### src/rtl/spram_ctrl_pkg.sv
// Shared types and constants for the SPRAM initiator controller.
package spram_ctrl_pkg;

    localparam int CNT_W            = 16;
    localparam int ADDR_W           = 17;
    localparam int DATA_W           = 8;
    localparam int SLEEP_WAKE_EXTRA = 4;

    typedef enum logic [2:0] {
        IDLE,
        ACCESS,
        RD_WAIT,
        STBY,
        WAKE,
        SLEEP
    } state_e;

    // Clamp a cycle count into the counter range so large parameters saturate.
    function automatic logic [CNT_W-1:0] sat_cnt(input int unsigned v);
        if (v > ((32'd1 << CNT_W) - 32'd1))
            return '1;
        return CNT_W'(v);
    endfunction

endpackage

### src/rtl/spram_ctrl_if.sv
// Client-side request/response bus of the SPRAM controller.
interface spram_ctrl_if;
    import spram_ctrl_pkg::*;

    logic              req_valid;
    logic              req_ready;
    logic [ADDR_W-1:0] req_addr;
    logic              req_we;
    logic [DATA_W-1:0] req_wdata;
    logic              resp_valid;
    logic [DATA_W-1:0] resp_rdata;

    modport master (
        output req_valid, req_addr, req_we, req_wdata,
        input  req_ready, resp_valid, resp_rdata
    );

    modport slave (
        input  req_valid, req_addr, req_we, req_wdata,
        output req_ready, resp_valid, resp_rdata
    );

endinterface

### src/rtl/spram_idle_timer.sv
// Shared saturating up/down counter for idle, wake and sleep timing.
// Priority: clear, then load, then count. done_o compares the current value.
module spram_idle_timer
    import spram_ctrl_pkg::*;
(
    input  logic             clk,
    input  logic             rst,
    input  logic             clr_i,
    input  logic             load_i,
    input  logic [CNT_W-1:0] load_val_i,
    input  logic             en_i,
    input  logic             up_i,
    input  logic [CNT_W-1:0] term_i,
    output logic             done_o
);

    logic [CNT_W-1:0] cnt_q, cnt_d;

    // Next count: clear/load/step, holding at the range limits.
    always_comb begin
        cnt_d = cnt_q;
        if (clr_i) begin
            cnt_d = '0;
        end else if (load_i) begin
            cnt_d = load_val_i;
        end else if (en_i) begin
            if (up_i) begin
                if (cnt_q != '1) cnt_d = cnt_q + CNT_W'(1);
            end else begin
                if (cnt_q != '0) cnt_d = cnt_q - CNT_W'(1);
            end
        end
    end

    // Counter register.
    always_ff @(posedge clk or posedge rst) begin
        if (rst) cnt_q <= '0;
        else     cnt_q <= cnt_d;
    end

    assign done_o = (cnt_q == term_i);

endmodule

### src/rtl/spram_ctrl.sv
// Initiator-side controller for the 128 KiB byte-addressed SPRAM wrapper.
// Optional sleep mode: define SPRAM_SLEEP_EN.
module spram_ctrl
    import spram_ctrl_pkg::*;
#(
    parameter int unsigned IDLE_CYCLES  = 64,
    parameter int unsigned WAKE_CYCLES  = 3,
    parameter int unsigned SLEEP_CYCLES = 1024
) (
    input  logic              clk,
    input  logic              rst,
    spram_ctrl_if.slave       bus,
    output logic [ADDR_W-1:0] mem_addr,
    output logic [DATA_W-1:0] mem_din,
    output logic              mem_wren,
    output logic              mem_cs,
    output logic              mem_standby,
    output logic              mem_sleep,
    output logic              mem_poweroff_n,
    input  logic [DATA_W-1:0] mem_dout
);

    localparam logic [CNT_W-1:0] IDLE_TERM  = sat_cnt(IDLE_CYCLES - 1);
    localparam logic [CNT_W-1:0] SLEEP_TERM = sat_cnt(SLEEP_CYCLES - 1);
    localparam logic [CNT_W-1:0] WAKE_LOAD  = sat_cnt(WAKE_CYCLES);
    localparam logic [CNT_W-1:0] WAKE_TERM  = CNT_W'(1);
`ifdef SPRAM_SLEEP_EN
    localparam logic [CNT_W-1:0] SLEEP_WAKE_LOAD = sat_cnt(WAKE_CYCLES + SLEEP_WAKE_EXTRA);
`endif

    state_e            state_q, state_d;
    logic              req_ready_q, req_ready_d;
    logic              resp_valid_q, resp_valid_d;
    logic [DATA_W-1:0] resp_rdata_q, resp_rdata_d;
    logic [ADDR_W-1:0] mem_addr_q, mem_addr_d;
    logic [DATA_W-1:0] mem_din_q, mem_din_d;
    logic              mem_wren_q, mem_wren_d;
    logic              mem_cs_q, mem_cs_d;
    logic              mem_standby_q, mem_standby_d;
    logic              mem_poweroff_n_q;
`ifdef SPRAM_SLEEP_EN
    logic              mem_sleep_q, mem_sleep_d;
`endif

    logic              tmr_clr, tmr_load, tmr_en, tmr_up, tmr_done;
    logic [CNT_W-1:0]  tmr_load_val, tmr_term;

    spram_idle_timer u_timer (
        .clk        (clk),
        .rst        (rst),
        .clr_i      (tmr_clr),
        .load_i     (tmr_load),
        .load_val_i (tmr_load_val),
        .en_i       (tmr_en),
        .up_i       (tmr_up),
        .term_i     (tmr_term),
        .done_o     (tmr_done)
    );

    // Next-state, registered-output and timer-control decode.
    always_comb begin
        state_d       = state_q;
        resp_valid_d  = 1'b0;
        resp_rdata_d  = resp_rdata_q;
        mem_addr_d    = mem_addr_q;
        mem_din_d     = mem_din_q;
        mem_cs_d      = 1'b0;
        mem_wren_d    = 1'b0;
        mem_standby_d = mem_standby_q;
`ifdef SPRAM_SLEEP_EN
        mem_sleep_d   = mem_sleep_q;
`endif
        tmr_clr       = 1'b0;
        tmr_load      = 1'b0;
        tmr_load_val  = WAKE_LOAD;
        tmr_en        = 1'b0;
        tmr_up        = 1'b1;
        tmr_term      = IDLE_TERM;

        case (state_q)
            IDLE: begin
                // A request in the threshold cycle wins over entering standby.
                if (bus.req_valid) begin
                    mem_addr_d = bus.req_addr;
                    if (bus.req_we) mem_din_d = bus.req_wdata;
                    mem_cs_d   = 1'b1;
                    mem_wren_d = bus.req_we;
                    tmr_clr    = 1'b1;
                    state_d    = ACCESS;
                end else if (tmr_done) begin
                    mem_standby_d = 1'b1;
                    tmr_clr       = 1'b1;
                    state_d       = STBY;
                end else begin
                    tmr_en = 1'b1;
                end
            end
            ACCESS: begin
                // mem_addr is held so the wrapper lane mux still selects this byte.
                state_d = mem_wren_q ? IDLE : RD_WAIT;
            end
            RD_WAIT: begin
                resp_rdata_d = mem_dout;
                resp_valid_d = 1'b1;
                state_d      = IDLE;
            end
            STBY: begin
                tmr_term = SLEEP_TERM;
                if (bus.req_valid) begin
                    mem_standby_d = 1'b0;
                    tmr_load      = 1'b1;
                    tmr_load_val  = WAKE_LOAD;
                    state_d       = WAKE;
                end
`ifdef SPRAM_SLEEP_EN
                else if (tmr_done) begin
                    mem_sleep_d = 1'b1;
                    tmr_clr     = 1'b1;
                    state_d     = SLEEP;
                end else begin
                    tmr_en = 1'b1;
                end
`endif
            end
            WAKE: begin
                // Down-count from the loaded value; done marks the last wake cycle.
                tmr_up   = 1'b0;
                tmr_term = WAKE_TERM;
                tmr_en   = 1'b1;
                if (tmr_done) begin
                    tmr_clr = 1'b1;
                    state_d = IDLE;
                end
            end
`ifdef SPRAM_SLEEP_EN
            SLEEP: begin
                if (bus.req_valid) begin
                    mem_sleep_d   = 1'b0;
                    mem_standby_d = 1'b0;
                    tmr_load      = 1'b1;
                    tmr_load_val  = SLEEP_WAKE_LOAD;
                    state_d       = WAKE;
                end
            end
`endif
            default: state_d = IDLE;
        endcase

        req_ready_d = (state_d == IDLE);
    end

    // State and registered output flops.
    always_ff @(posedge clk or posedge rst) begin
        if (rst) begin
            state_q          <= IDLE;
            req_ready_q      <= 1'b1;
            resp_valid_q     <= 1'b0;
            resp_rdata_q     <= '0;
            mem_addr_q       <= '0;
            mem_din_q        <= '0;
            mem_wren_q       <= 1'b0;
            mem_cs_q         <= 1'b0;
            mem_standby_q    <= 1'b0;
            mem_poweroff_n_q <= 1'b1;
        end else begin
            state_q          <= state_d;
            req_ready_q      <= req_ready_d;
            resp_valid_q     <= resp_valid_d;
            resp_rdata_q     <= resp_rdata_d;
            mem_addr_q       <= mem_addr_d;
            mem_din_q        <= mem_din_d;
            mem_wren_q       <= mem_wren_d;
            mem_cs_q         <= mem_cs_d;
            mem_standby_q    <= mem_standby_d;
            mem_poweroff_n_q <= 1'b1;
        end
    end

`ifdef SPRAM_SLEEP_EN
    // Sleep pin flop.
    always_ff @(posedge clk or posedge rst) begin
        if (rst) mem_sleep_q <= 1'b0;
        else     mem_sleep_q <= mem_sleep_d;
    end
    assign mem_sleep = mem_sleep_q;
`else
    assign mem_sleep = 1'b0;
`endif

    assign bus.req_ready  = req_ready_q;
    assign bus.resp_valid = resp_valid_q;
    assign bus.resp_rdata = resp_rdata_q;
    assign mem_addr       = mem_addr_q;
    assign mem_din        = mem_din_q;
    assign mem_wren       = mem_wren_q;
    assign mem_cs         = mem_cs_q;
    assign mem_standby    = mem_standby_q;
    assign mem_poweroff_n = mem_poweroff_n_q;

endmodule

### src/flat_wrapper.sv
// flat-port wrapper written by rule: the top's interface ports become plain ports
module spram_ctrl_flat import spram_ctrl_pkg::*;
#(
    parameter int unsigned IDLE_CYCLES  = 64,
    parameter int unsigned WAKE_CYCLES  = 3,
    parameter int unsigned SLEEP_CYCLES = 1024
)
  (clk, rst, mem_addr, mem_din, mem_wren, mem_cs, mem_standby, mem_sleep, mem_poweroff_n, mem_dout, bus_req_valid, bus_req_addr, bus_req_we, bus_req_wdata, bus_req_ready, bus_resp_valid, bus_resp_rdata);
  spram_ctrl_if bus_i ();
  input  logic clk;
  input  logic rst;
  output logic [ADDR_W-1:0] mem_addr;
  output logic [DATA_W-1:0] mem_din;
  output logic mem_wren;
  output logic mem_cs;
  output logic mem_standby;
  output logic mem_sleep;
  output logic mem_poweroff_n;
  input  logic [DATA_W-1:0] mem_dout;
  input wire logic [$bits(bus_i.req_valid)-1:0] bus_req_valid;
  input wire logic [$bits(bus_i.req_addr)-1:0] bus_req_addr;
  input wire logic [$bits(bus_i.req_we)-1:0] bus_req_we;
  input wire logic [$bits(bus_i.req_wdata)-1:0] bus_req_wdata;
  output wire logic [$bits(bus_i.req_ready)-1:0] bus_req_ready;
  output wire logic [$bits(bus_i.resp_valid)-1:0] bus_resp_valid;
  output wire logic [$bits(bus_i.resp_rdata)-1:0] bus_resp_rdata;
  assign bus_i.req_valid = bus_req_valid;
  assign bus_i.req_addr = bus_req_addr;
  assign bus_i.req_we = bus_req_we;
  assign bus_i.req_wdata = bus_req_wdata;
  assign bus_req_ready = bus_i.req_ready;
  assign bus_resp_valid = bus_i.resp_valid;
  assign bus_resp_rdata = bus_i.resp_rdata;
  spram_ctrl #(.IDLE_CYCLES(IDLE_CYCLES), .WAKE_CYCLES(WAKE_CYCLES), .SLEEP_CYCLES(SLEEP_CYCLES)) u_core (.clk(clk), .rst(rst), .bus(bus_i), .mem_addr(mem_addr), .mem_din(mem_din), .mem_wren(mem_wren), .mem_cs(mem_cs), .mem_standby(mem_standby), .mem_sleep(mem_sleep), .mem_poweroff_n(mem_poweroff_n), .mem_dout(mem_dout));
endmodule
### config.mk
export PLATFORM = asap7
export DESIGN_NAME = spram_ctrl_flat
export DESIGN_NICKNAME = d
export VERILOG_FILES = /design/src/rtl/spram_ctrl_pkg.sv /design/src/rtl/spram_ctrl_if.sv /design/src/rtl/spram_idle_timer.sv /design/src/rtl/spram_ctrl.sv /design/src/flat_wrapper.sv
export SDC_FILE = /design/constraint.sdc
export NUM_CORES = 1
export LEC_CHECK = 0
export BUFFER_PORTS_ARGS = -buffer_cell BUFx2_ASAP7_75t_R
export CAP_MARGIN = 20
export CELL_PAD_IN_SITES_DETAIL_PLACEMENT = 0
export CELL_PAD_IN_SITES_GLOBAL_PLACEMENT = 1
export CORE_MARGIN = 1.5
export CORE_UTILIZATION = 25
export CORNER = WC
export DETAILED_ROUTE_END_ITERATION = 10
export PLACE_DENSITY_LB_ADDON = 0.1
export SLEW_MARGIN = 40
export SYNTH_ARGS = -nofsm -noshare
export SYNTH_HDL_FRONTEND = slang
export SYNTH_HIERARCHICAL = 1
export SYNTH_MINIMUM_KEEP_SIZE = 0
export SYNTH_SLANG_ARGS = --single-unit
### constraint.sdc
# times in ps, capacitances in fF
create_clock -name clk -period 850 [get_ports clk]
set_clock_uncertainty 5 [all_clocks]
set_input_delay 42.5 -clock clk [delete_from_list [all_inputs] [get_ports clk]]
set_output_delay 42.5 -clock clk [all_outputs]
set_load 3 [all_outputs]
Word level (Yosys, flattened, before mapping) --
Index checks and enable logic that the tools add are counted.
Word-level totals: input port bits 37, bits in registers 57
Cells by class: muxes and demuxes 29, equality and inequality tests 10, reduce and logical (&&, ||, !) cells 10, add/sub/neg operators 2
Operators by type and width (count):
- $mux 16 | 6
- $pmux 10 s2 | 1
- $add 16x1->16 const B | 1
- $eq 16x16->1 | 1
- $ne 16x16->1 const B | 1
- $reduce_bool 16->1 | 1
- $sub 16x1->16 const B | 1
- $mux 1 | 13
- $mux 3 | 4
- $pmux 3 s4 | 1
- $eq 3x2->1 const B | 2
- $logic_not 3->1 | 2
- $pmux 1 s2 | 3
- $reduce_and 3->1 | 2
- $ne 2x2->1 const B | 2
- $ne 4x2->1 const B | 1
- $reduce_and 4->1 | 1
- $reduce_bool 4->1 | 1
- $eq 3x1->1 const B | 1
- $eq 3x3->1 const B | 1
- $reduce_bool 3->1 | 1
- $mux 2 | 1
- $ne 2x1->1 const B | 1
- $reduce_and 2->1 | 1
- $reduce_bool 2->1 | 1

Logic depth before layout (Yosys ltp) --
Gate-level depths: netlist of run 1.
depth in word-level cells 9, depth in mapped cells 13, depth with buffers taken out 12

Cells and area by module --
The synthesis of run 1 kept the hierarchy.
By module, submodules not included:
- spram_idle_timer | cells an instance 240, times used 1, area an instance 29.947 sq um
- spram_ctrl | cells an instance 191, times used 1, area an instance 27.425 sq um

Worst setup path after synthesis of run 1 --
No wires, ideal clock.
path type register -> register, start register u_core.state_q[1], end register u_core.u_timer.cnt_q[9], cell stages (with the launch flop) 14, buffers on the path 1, setup time 11.9 ps, data arrival time 688.3 ps, path slack 144.8 ps, clock period less this slack 705.2 ps, path through DFFASRHQNx1 -> AND2x2 -> AND2x2 -> INVx1 -> XOR2x2 -> AND4x1 -> AND4x1 -> NOR2x1 -> OA21x2 -> AO21x2 -> AND2x4 -> BUFx12f -> OA211x2 -> AO21x2
On the way: cells in the longest elaborated chain, start to end 8
RTL lines:
- start, declared | line spram_ctrl.sv:31 | state_e state_q, state_d;
- start signal, assigned | line spram_ctrl.sv:166 | state_q <= state_d;
- $eq 3x3->1 or $eq 3x2->1 (tied branches) | line spram_ctrl.sv:80 | case (state_q)
- $pmux 10 s2 * | line spram_ctrl.sv:80
- named net u_core.tmr_term[1] | line spram_ctrl.sv:46 | logic [CNT_W-1:0] tmr_load_val, tmr_term;
- $eq 16x16->1 * | line spram_idle_timer.sv:41 | assign done_o = (cnt_q == term_i);
- named net u_core.tmr_done | line spram_ctrl.sv:45 | logic tmr_clr, tmr_load, tmr_en, tmr_up, tmr_done;
- $mux 1 * | line spram_ctrl.sv:90 | end else if (tmr_done) begin
- $mux 1 * | line spram_ctrl.sv:83 | if (bus.req_valid) begin
- $pmux 1 s2 * | line spram_ctrl.sv:80
- named net u_core.tmr_en | line spram_ctrl.sv:45
- $reduce_bool 3->1 (no source line) *
- $reduce_and 3->1 (no source line) *
- end signal, assigned | line spram_idle_timer.sv:38 | else cnt_q <= cnt_d;
- end, declared | line spram_idle_timer.sv:17 | logic [CNT_W-1:0] cnt_q, cnt_d;
Mark *: on every way through the listed nets, which the timed path passes. The rest lies on a longest branch. The select of a mux whose other input is x is not followed. A chain may end at the register's enable or synchronous reset.

Worst setup path in the final report of run 1 --
start register u_core.state_q[1], end register u_core.u_timer.cnt_q[15]
Same word-level chain as after synthesis.

==> flow_summary.yaml, run 1 <==
global_routing:
  grt_pass1_wl_mm: 2.16
  gr-total-overflow: 0
  grtUsageTotal_pct: 5.23
  grt_max_degree: 35
  grt_pass1_vias: 4103
detailed_routing:
  avgRoutedWirePerCell_microns: 1.93
  drt_iter0_markers: 105
  routed_wl_mm: 1.44
  dr_wl_m3_microns: 679
  viasPerCell: 5.98
  wl_m4_microns: 79
  post-route-drc-count: 0
  vias: 4464
  wl_m2_microns: 622
  drtAntennaViolNets: 0
  dr.pass1.iters: 4
cts:
  cts_resized: 0
  cts.reportedPaths.clkPinSlew_ps: 34
  cts_root_buf: "BUFx4"
  htreeDepth: 3
  tritoncts: "built"
  clock_latency_ps: 91
  cts_buffer_depth: 2
  postCtsSetupBuffers: 0
  numCtsBuffers: 9
  hold_buffers: 47
  clkSinkCount: 57
yosys:
  synthCells: 431
  synth_xor_area_share_pct: 10.1
  yosys.area_share.simple_pct: 18.8
  ys_ff_latch: 57
  yosys_warnings: 34
  synth_compound_area_share_pct: 21.8
  syn_area_sq_um: 57.4
  synthArstFlopShare_pct: 100
  netlist.area_leader.share_pct: 37.7
  synth_cell_types: 41
  synth-main-ff-cell: "DFFASRHQNx1"
  synth.largest_area_cell: "DFFASRHQNx1"
  yosysSeqAreaShare_pct: 37.7
  synth_comb_area_leader: "compound AO/OA/AOI/OAI gates"
  ys_top_cells_by_area: "DFFASRHQNx1 38%, OA21x2 8.2%, XOR2x2 5.9%, NAND2x1 5.0%, INVx1 5.0%"
  synthAdderAreaFrac_pct: 0.356
  synthesis.area_per_instance_sq_um: 0.133
sta:
  tightest_slew_ps: 170
  finalSetupTns_ps: 0
  setup_viol: 0
  relSlewSlack_pct: 47.0
  fin_crit_sh_pct: 86.8
  rsz0062_at_grt: "no"
  fmax_ghz: 1.36
  fin_crit_ps: 738
  slew_viol_final: 0
  setup_slack_ps: 112
  finalHoldViolCount: 0
cells_and_area:
  utilization_pct: 32.8
  fin_area_sq_um: 73.6
  antenna_cells: 0
  layout.nets: 670
  final_common_cell: "BUFx2"
  area_growth_pct: 28.3
  final_cell_mix: "142 x BUFx2, 62 x INVx1, 61 x TIEHIx1, 57 x DFFASRHQNx1, 46 x OA21x2"
  drive_gt1_share_pct: 46.3
worst_setup_path:
  cp-start-kind: "flop"
  crit_buf_inv: 1
  cp_cell_sequence: "AND2x2 -> AND2x2 -> INVx2 -> XOR2x2 -> AND4x1 -> AND4x1 -> NOR2x1 -> OA21x2 -> AO21x2 -> NOR2x1 -> AO32x1"
  cp.depth: 11
  arrival_ps: 793
  cpLargestDelayFamily: "simple AND/OR/NAND/NOR gates"
  worstReg2RegEnd: "u_core/u_timer/cnt_q[15]$_DFFE_PP0P_"
  startpoint: "u_core/state_q[1]$_DFF_PP0_"
  critPathKind: "reg2reg"
  endpoint: "u_core/u_timer/cnt_q[15]$_DFFE_PP0P_"
  cp_slowest_cell: "DFFASRHQNx1"
  critPathMaxFanout: 14
  cpPeakStageDelay_ps: 121
  r2r_cells: 11
  regToRegSetupSlack_ps: 112
  rr_startpoint: "u_core/state_q[1]$_DFF_PP0_"
  end_kind: "flop"
  worstPathRequired_ps: 905
floorplanning:
  die_h_microns: 18.1
  core-area_sq_um: 225
  dieWidth_microns: 18.1
  start_util_pct: 25.6
  boundaryPins: 77
  dieArea_sq_um: 329
  rows: 55
run:
  drv_cap: 0
place:
  hpwl_mm: 1.03
  dp_slack_ps: 112
  place_area_sq_um: 67.0
  port_buffers: 74
  place.gp.congestion: 0.541
power_and_ir_drop:
  p_total_uw: 445
  worst_ir_drop_vdd_mv: 1.32
  power.density_nw_per_um2: 6040
  leakagePower_nw: 775
status:
  status: "finished, final reports clean"
min_path:
  hold_path_class: "in2async"
through the flow:
stage | hold slack [ps] | instances
finish | 0.766 | 747
global route | 0.618 | 747
CTS | 0.147 | 731
detailed placement | 78.2 | 668
global placement | 78.1 | 668
floorplan | 52.3 | 510
layer usage:
layer	vias to the layer above	track usage, %	share of wire (%)
M1	1753	-	-
M2	2482	12.2	43
M3	175	10.1	47
M4	54	1.36	5.5
M5	0	1.92	4.0
M6	0	0	0
M7	-	0	0
cells in the mapped netlist, types with 4 or more instances:
| library cell | number |
|---|---|
| OR4x1 | 7 |
| AND3x1 | 7 |
| OA21x2 | 46 |
| AO21x1 | 29 |
| OR5x1 | 7 |
| OR3x1 | 7 |
| DFFASRHQNx1 | 57 |
| AO21x2 | 5 |
| AO22x1 | 8 |
| AND4x1 | 14 |
| XNOR2x2 | 15 |
| NOR2x1 | 4 |
| BUFx2 | 29 |
| OR2x2 | 14 |
| NAND2x1 | 33 |
| OA211x2 | 8 |
| XOR2x2 | 21 |
| AND5x1 | 4 |
| AND2x2 | 12 |
| INVx1 | 65 |
| AO32x1 | 4 |
flip-flops by register name, indices dropped and copies added (netlist names):
register               cells
u_core/mem_din             8
u_core/u_timer/cnt_q      16
u_core/bus.resp_valid      1
u_core/bus.resp_rdata      8
u_core/mem_standby         1
u_core/mem_wren            1
u_core/state_q             3
u_core/bus.req_ready       1
u_core/mem_addr           17
u_core/mem_cs              1
worst min-delay path: stages:
cell	delay [ps]
BUFx2	23
BUFx2	29
INVx2	57
cell type report:
| class | count | area [sq um] |
|---|---|---|
| sequential | 57 | 21.6 |
| inverter | 69 | 3.16 |
| tap | 110 | 3.21 |
| clock buffer | 13 | 1.65 |
| tie | 82 | 3.59 |
| fill | 1156 | 151 |
| timing repair buffer | 147 | 10.9 |
| multi-input combinational | 266 | 29.3 |
| clock inverter | 3 | 0.248 |
cell families after synthesis:
logic type / after synthesis
AO/OA/AOI/OAI: 116
XOR/XNOR: 36
adder cells (fa/ha/maj): 1
buffers and inverters: 105
flip-flops: 57
other: 3
AND/OR/NAND/NOR: 113
report_power, final:
part	internal [mW]	switching (mW)
clock	0.0292	0.0250
sequential	0.101	0.0281
combinational	0.134	0.127
worst min path at each step:
stage,from,end,slack [ps],depth (start not counted)
after floorplan,bus_req_addr[12],u_core/mem_addr[12]$_DFFE_PP0P_,52,1
after global placement,bus_req_addr[5],u_core/mem_addr[5]$_DFFE_PP0P_,78,2
after detailed placement,bus_req_addr[5],u_core/mem_addr[5]$_DFFE_PP0P_,78,2
after CTS,bus_req_addr[0],u_core/mem_addr[0]$_DFFE_PP0P_,0.1,3
after global routing,rst,u_core/mem_addr[9]$_DFFE_PP0P_,0.6,3
final,rst,u_core/mem_addr[9]$_DFFE_PP0P_,0.8,3
Note: power is estimated with default switching activity, not from simulation.
==> inputs of run 2 (changes only) <==
- PLACE_DENSITY_LB_ADDON: 0.1 -> 0.3
==> flow_summary.yaml, run 2 (synthesis results as in run 1) <==
min_path:
  hold_path_class: "in2reg"
global_routing:
  grt_max_degree: 35
  grt_pass1_vias: 4034
  grtUsageTotal_pct: 4.96
  gr-total-overflow: 0
  grt_pass1_wl_mm: 2.11
worst_setup_path:
  end_kind: "flop"
  critPathKind: "reg2reg"
  arrival_ps: 782
  crit_buf_inv: 1
  worstPathRequired_ps: 905
  critPathMaxFanout: 14
  cpPeakStageDelay_ps: 119
  cp_slowest_cell: "DFFASRHQNx1"
  cp_cell_sequence: "AND2x2 -> AND2x2 -> INVx2 -> XOR2x2 -> AND4x1 -> AND4x1 -> NOR2x1 -> OA21x2 -> AO21x2 -> NOR2x1 -> AO32x1"
  cp-start-kind: "flop"
  cpLargestDelayFamily: "simple AND/OR/NAND/NOR gates"
power_and_ir_drop:
  leakagePower_nw: 758
  power.density_nw_per_um2: 6000
  p_total_uw: 437
  worst_ir_drop_vdd_mv: 1.58
detailed_routing:
  dr_wl_m3_microns: 613
  avgRoutedWirePerCell_microns: 1.85
  dr.pass1.iters: 4
  routed_wl_mm: 1.37
  vias: 4410
  wl_m4_microns: 97
  viasPerCell: 5.98
  drt_iter0_markers: 103
  drtAntennaViolNets: 0
  post-route-drc-count: 0
  wl_m2_microns: 623
place:
  hpwl_microns: 984
  place.gp.congestion: 0.538
  dp.cells: 668
  port_buffers: 74
sta:
  relSlewSlack_pct: 46.3
  fmax_ghz: 1.38
  finalSetupTns_ps: 0
  fin_crit_ps: 727
  finalHoldViolCount: 0
  rsz0062_at_grt: "no"
  tightest_slew_ps: 172
  slew_viol_final: 0
  setup_viol: 0
  fin_crit_sh_pct: 85.5
status:
  status: "finished, final reports clean"
cells_and_area:
  fin_cells: 738
  final_cell_mix: "136 x BUFx2, 61 x INVx1, 61 x TIEHIx1, 57 x DFFASRHQNx1, 46 x OA21x2"
  layout.nets: 661
  largest_register_ffs: 17
  area_growth_pct: 26.8
  drive_gt1_share_pct: 45.7
  final_common_cell: "BUFx2"
  nFillCells: 1077
  antenna_cells: 0
cts:
  hold_buffers: 39
  tritoncts: "built"
  cts.reportedPaths.clkPinSlew_ps: 31
  numCtsBuffers: 9
  postCtsSetupBuffers: 0
  htreeDepth: 3
  cts_root_buf: "BUFx4"
  clkSinkCount: 57
  cts_resized: 0
  cts_buffer_depth: 2
  clock_latency_ps: 91
floorplanning:
  rows: 55
  die_h_microns: 18.1
  boundaryPins: 77
  core-area_sq_um: 225
  dieWidth_microns: 18.1
  start_util_pct: 25.6
  dieArea_sq_um: 329
run:
  drv_cap: 0
[run 2: report_power, final]
group | internal [mW] | switching (mW) | leakage [nW]
Combinational | 0.133 | 0.126 | 596
Clock | 0.0236 | 0.0242 | 27.3
Sequential | 0.101 | 0.0271 | 135
Total | 0.258 | 0.178 | 758
[run 2: per-stage QoR]
stage                     cell area (sq um)  hold WS [ps]  setup WS [ps]  utilization (%)
after floorplan                        60.8          52.3            145                -
after global placement                 66.9          78.0            122             29.8
after detailed placement               67.0          77.9            114             29.8
after CTS                              71.5         0.135            110             31.8
after global routing                   72.7        -0.196           87.8             32.4
final                                  72.7          6.62            123             32.4
[run 2: layer usage]
| layer | track usage, % | part of all wire (%) |
|---|---|---|
| M2 | 12.5 | 46 |
| M3 | 9.06 | 45 |
| M4 | 1.52 | 7.1 |
| M5 | 1.24 | 2.3 |
| M6 | 0 | 0 |
| M7 | 0 | 0 |
[run 2: final cells by class]
class / count / area (sq um) / area share (%)
Clock inverter: 4 / 0.321 / 0.441
Tie cell: 82 / 3.59 / 4.93
Timing Repair Buffer: 138 / 10.2 / 14.1
Inverter: 69 / 3.18 / 4.37
Clock buffer: 12 / 1.34 / 1.84
Sequential cell: 57 / 21.6 / 29.7
Tap cell: 110 / 3.21 / 4.41
Multi-Input combinational cell: 266 / 29.3 / 40.2
[run 2: worst register-to-register path, delay by kind of cell (launching register included)]
kind	cells	stage delay (ps)
compound gates	3	163
buf+inv	1	34
xor+xnor	1	62
flops	1	119
simple gates	6	315
[run 2: path summary, 6_finish.rpt]
check	from	to	slack [ps]	depth (start not counted)
worst max register to register	u_core/state_q[1]$_DFF_PP0_	u_core/u_timer/cnt_q[10]$_DFFE_PP0P_	123	11
worst min register to register	u_core/mem_addr[16]$_DFFE_PP0P_	u_core/mem_addr[16]$_DFFE_PP0P_	97	2
worst max-delay path	u_core/state_q[1]$_DFF_PP0_	u_core/u_timer/cnt_q[10]$_DFFE_PP0P_	123	11
worst min-delay path	bus_req_addr[1]	u_core/mem_addr[1]$_DFFE_PP0P_	7	3
min in group asynchronous	rst	u_core/u_timer/cnt_q[14]$_DFFE_PP0P_	26	4
max in group asynchronous	rst	u_core/bus.req_ready$_DFF_PP1_	610	5
==> inputs of run 3 (changes only) <==
- BUFFER_PORTS_ARGS: -buffer_cell BUFx2_ASAP7_75t_R -> -buffer_cell BUFx4_ASAP7_75t_R
- CELL_PAD_IN_SITES_DETAIL_PLACEMENT: 0 -> not set
- CELL_PAD_IN_SITES_GLOBAL_PLACEMENT: 1 -> not set
- RECOVER_POWER: not set -> 100
==> flow_summary.yaml, run 3 (synthesis results as in run 1) <==
status:
  status: "finished, final reports clean"
min_path:
  hold_path_class: "in2reg"
sta:
  tightest_slew_ps: 315
  fin_crit_sh_pct: 91.4
  relSlewSlack_pct: 1.71
  slew_viol_final: 0
  finalSetupTns_ps: 0
  finalHoldViolCount: 0
  fin_crit_ps: 777
  fmax_ghz: 1.29
  rsz0062_at_grt: "no"
  setup_viol: 0
floorplanning:
  rows: 55
  dieWidth_microns: 18.1
  boundaryPins: 77
  start_util_pct: 25.6
  core-area_sq_um: 225
  dieArea_sq_um: 329
  die_h_microns: 18.1
cells_and_area:
  layout.nets: 631
  nFillCells: 1075
  antenna_cells: 0
  area_growth_pct: 26.5
  drive_gt1_share_pct: 41.7
  largest_register_ffs: 17
  final_cell_mix: "83 x BUFx4, 67 x INVx1, 61 x TIEHIx1, 57 x DFFASRHQNx1, 46 x OA21x2"
  final_common_cell: "BUFx4"
  utilization_pct: 32.3
place:
  port_buffers: 74
  hpwl_microns: 952
  place.gp.congestion: 0.542
power_and_ir_drop:
  worst_ir_drop_vdd_mv: 1.66
  power.density_nw_per_um2: 6190
  p_total_uw: 449
  leakagePower_nw: 774
detailed_routing:
  drtAntennaViolNets: 0
  routed_wl_mm: 1.31
  dr.pass1.iters: 4
  avgRoutedWirePerCell_microns: 1.86
  drt_iter0_markers: 92
  wl_m4_microns: 98
  wl_m2_microns: 574
  post-route-drc-count: 0
  vias: 4386
  dr_wl_m3_microns: 607
  viasPerCell: 6.20
worst_setup_path:
  regToRegSetupSlack_ps: 73
  cpPeakStageDelay_ps: 124
  worstPathRequired_ps: 927
  cp_cell_sequence: "AND2x2 -> AND2x2 -> INVx1 -> BUFx2 -> OA21x2 -> OR2x2 -> AOI211x1 -> OA211x2 -> OR3x1 -> AO21x1 -> AO32x1"
  critPathMaxFanout: 29
  critPathKind: "reg2reg"
  end_kind: "flop"
  cpLargestDelayFamily: "compound AO/OA/AOI/OAI gates"
  cp-start-kind: "flop"
  crit_top_cell: "AND2x2"
  cp_slowest_cell: "DFFASRHQNx1"
  arrival_ps: 854
  crit_buf_inv: 2
cts:
  clock_latency_ps: 90
  clkSinkCount: 57
  cts_buffer_depth: 2
  numCtsBuffers: 9
  cts_root_buf: "BUFx4"
  postCtsSetupBuffers: 0
  htreeDepth: 3
  tritoncts: "built"
  cts.reportedPaths.clkPinSlew_ps: 29
global_routing:
  grt_pass1_wl_mm: 2.04
  grt_pass1_vias: 4038
  gr-total-overflow: 0
  grt_max_degree: 35
  grtUsageTotal_pct: 4.82
run:
  drv_cap: 0
==> run 3: cell count changes in the layout (fill, tap and decap cells not counted), sizes merged <==
cell  delta
BUF     -28
INV      -3
==> run 3: timing repair <==
action | 4_1_cts | 5_1_grt
hold endpoints to repair | 64 | 0
resized for setup | 0 | 0
hold buffers | 26 | 0
==> run 3: path summary, 6_finish.rpt <==
path                                                        end                            from  depth (start not counted)
min in group asynchronous  u_core/u_timer/cnt_q[13]$_DFFE_PP0P_                             rst                          3
max                        u_core/u_timer/cnt_q[15]$_DFFE_PP0P_     u_core/state_q[1]$_DFF_PP0_                         11
min                        u_core/bus.resp_rdata[7]$_DFFE_PP0P_                     mem_dout[7]                          3
min reg2reg                      u_core/mem_addr[1]$_DFFE_PP0P_  u_core/mem_addr[1]$_DFFE_PP0P_                          2
max reg2reg                u_core/u_timer/cnt_q[15]$_DFFE_PP0P_     u_core/state_q[1]$_DFF_PP0_                         11
max in group asynchronous        u_core/bus.req_ready$_DFF_PP1_                             rst                          4
==> run 3: through the flow <==
| stage | cells | setup slack (ps) | area, sq um | hold WS (ps) |
|---|---|---|---|---|
| 2_1_floorplan | 510 | 145 | 60.8 | 52.3 |
| 3_3_place_gp | 666 | 126 | 68.9 | 89.7 |
| 3_5_place_dp | 666 | 118 | 69.0 | 88.7 |
| 4_1_cts | 707 | 115 | 72.7 | 10.2 |
| 5_1_grt | 707 | 48.7 | 72.6 | 6.60 |
| 6_report | 707 | 73.1 | 72.6 | 15.0 |
==> run 3: tightest hold or removal path: stages <==
cell and delay [ps]:
BUFx4 34, OR2x2 34, OA21x2 24
==> run 3: area by class of cell <==
class	count	area [sq um]	share of cell area, %
timing repair buffer	108	10.0	13.8
tap	110	3.21	4.42
tie	82	3.59	4.94
clock buffer	14	1.75	2.41
sequential	57	21.6	29.8
clock inverter	1	0.0729	0.100
inverter	69	3.05	4.20
multi-input combinational	266	29.2	40.3
==> run 3: routing by layer <==
layer,GRT usage (%),vias to the layer above,share of wire (%)
M2,11.7,2479,44
M5,1.32,0,2.5
M6,0,0,0
M4,1.55,34,7.5
M1,-,1674,-
M3,9.05,199,46
M7,0,-,0
==> run 3: power by group <==
group | switching (mW) | internal (mW)
sequential | 0.0301 | 0.101
combinational | 0.122 | 0.144
clock | 0.0222 | 0.0299
total | 0.174 | 0.275
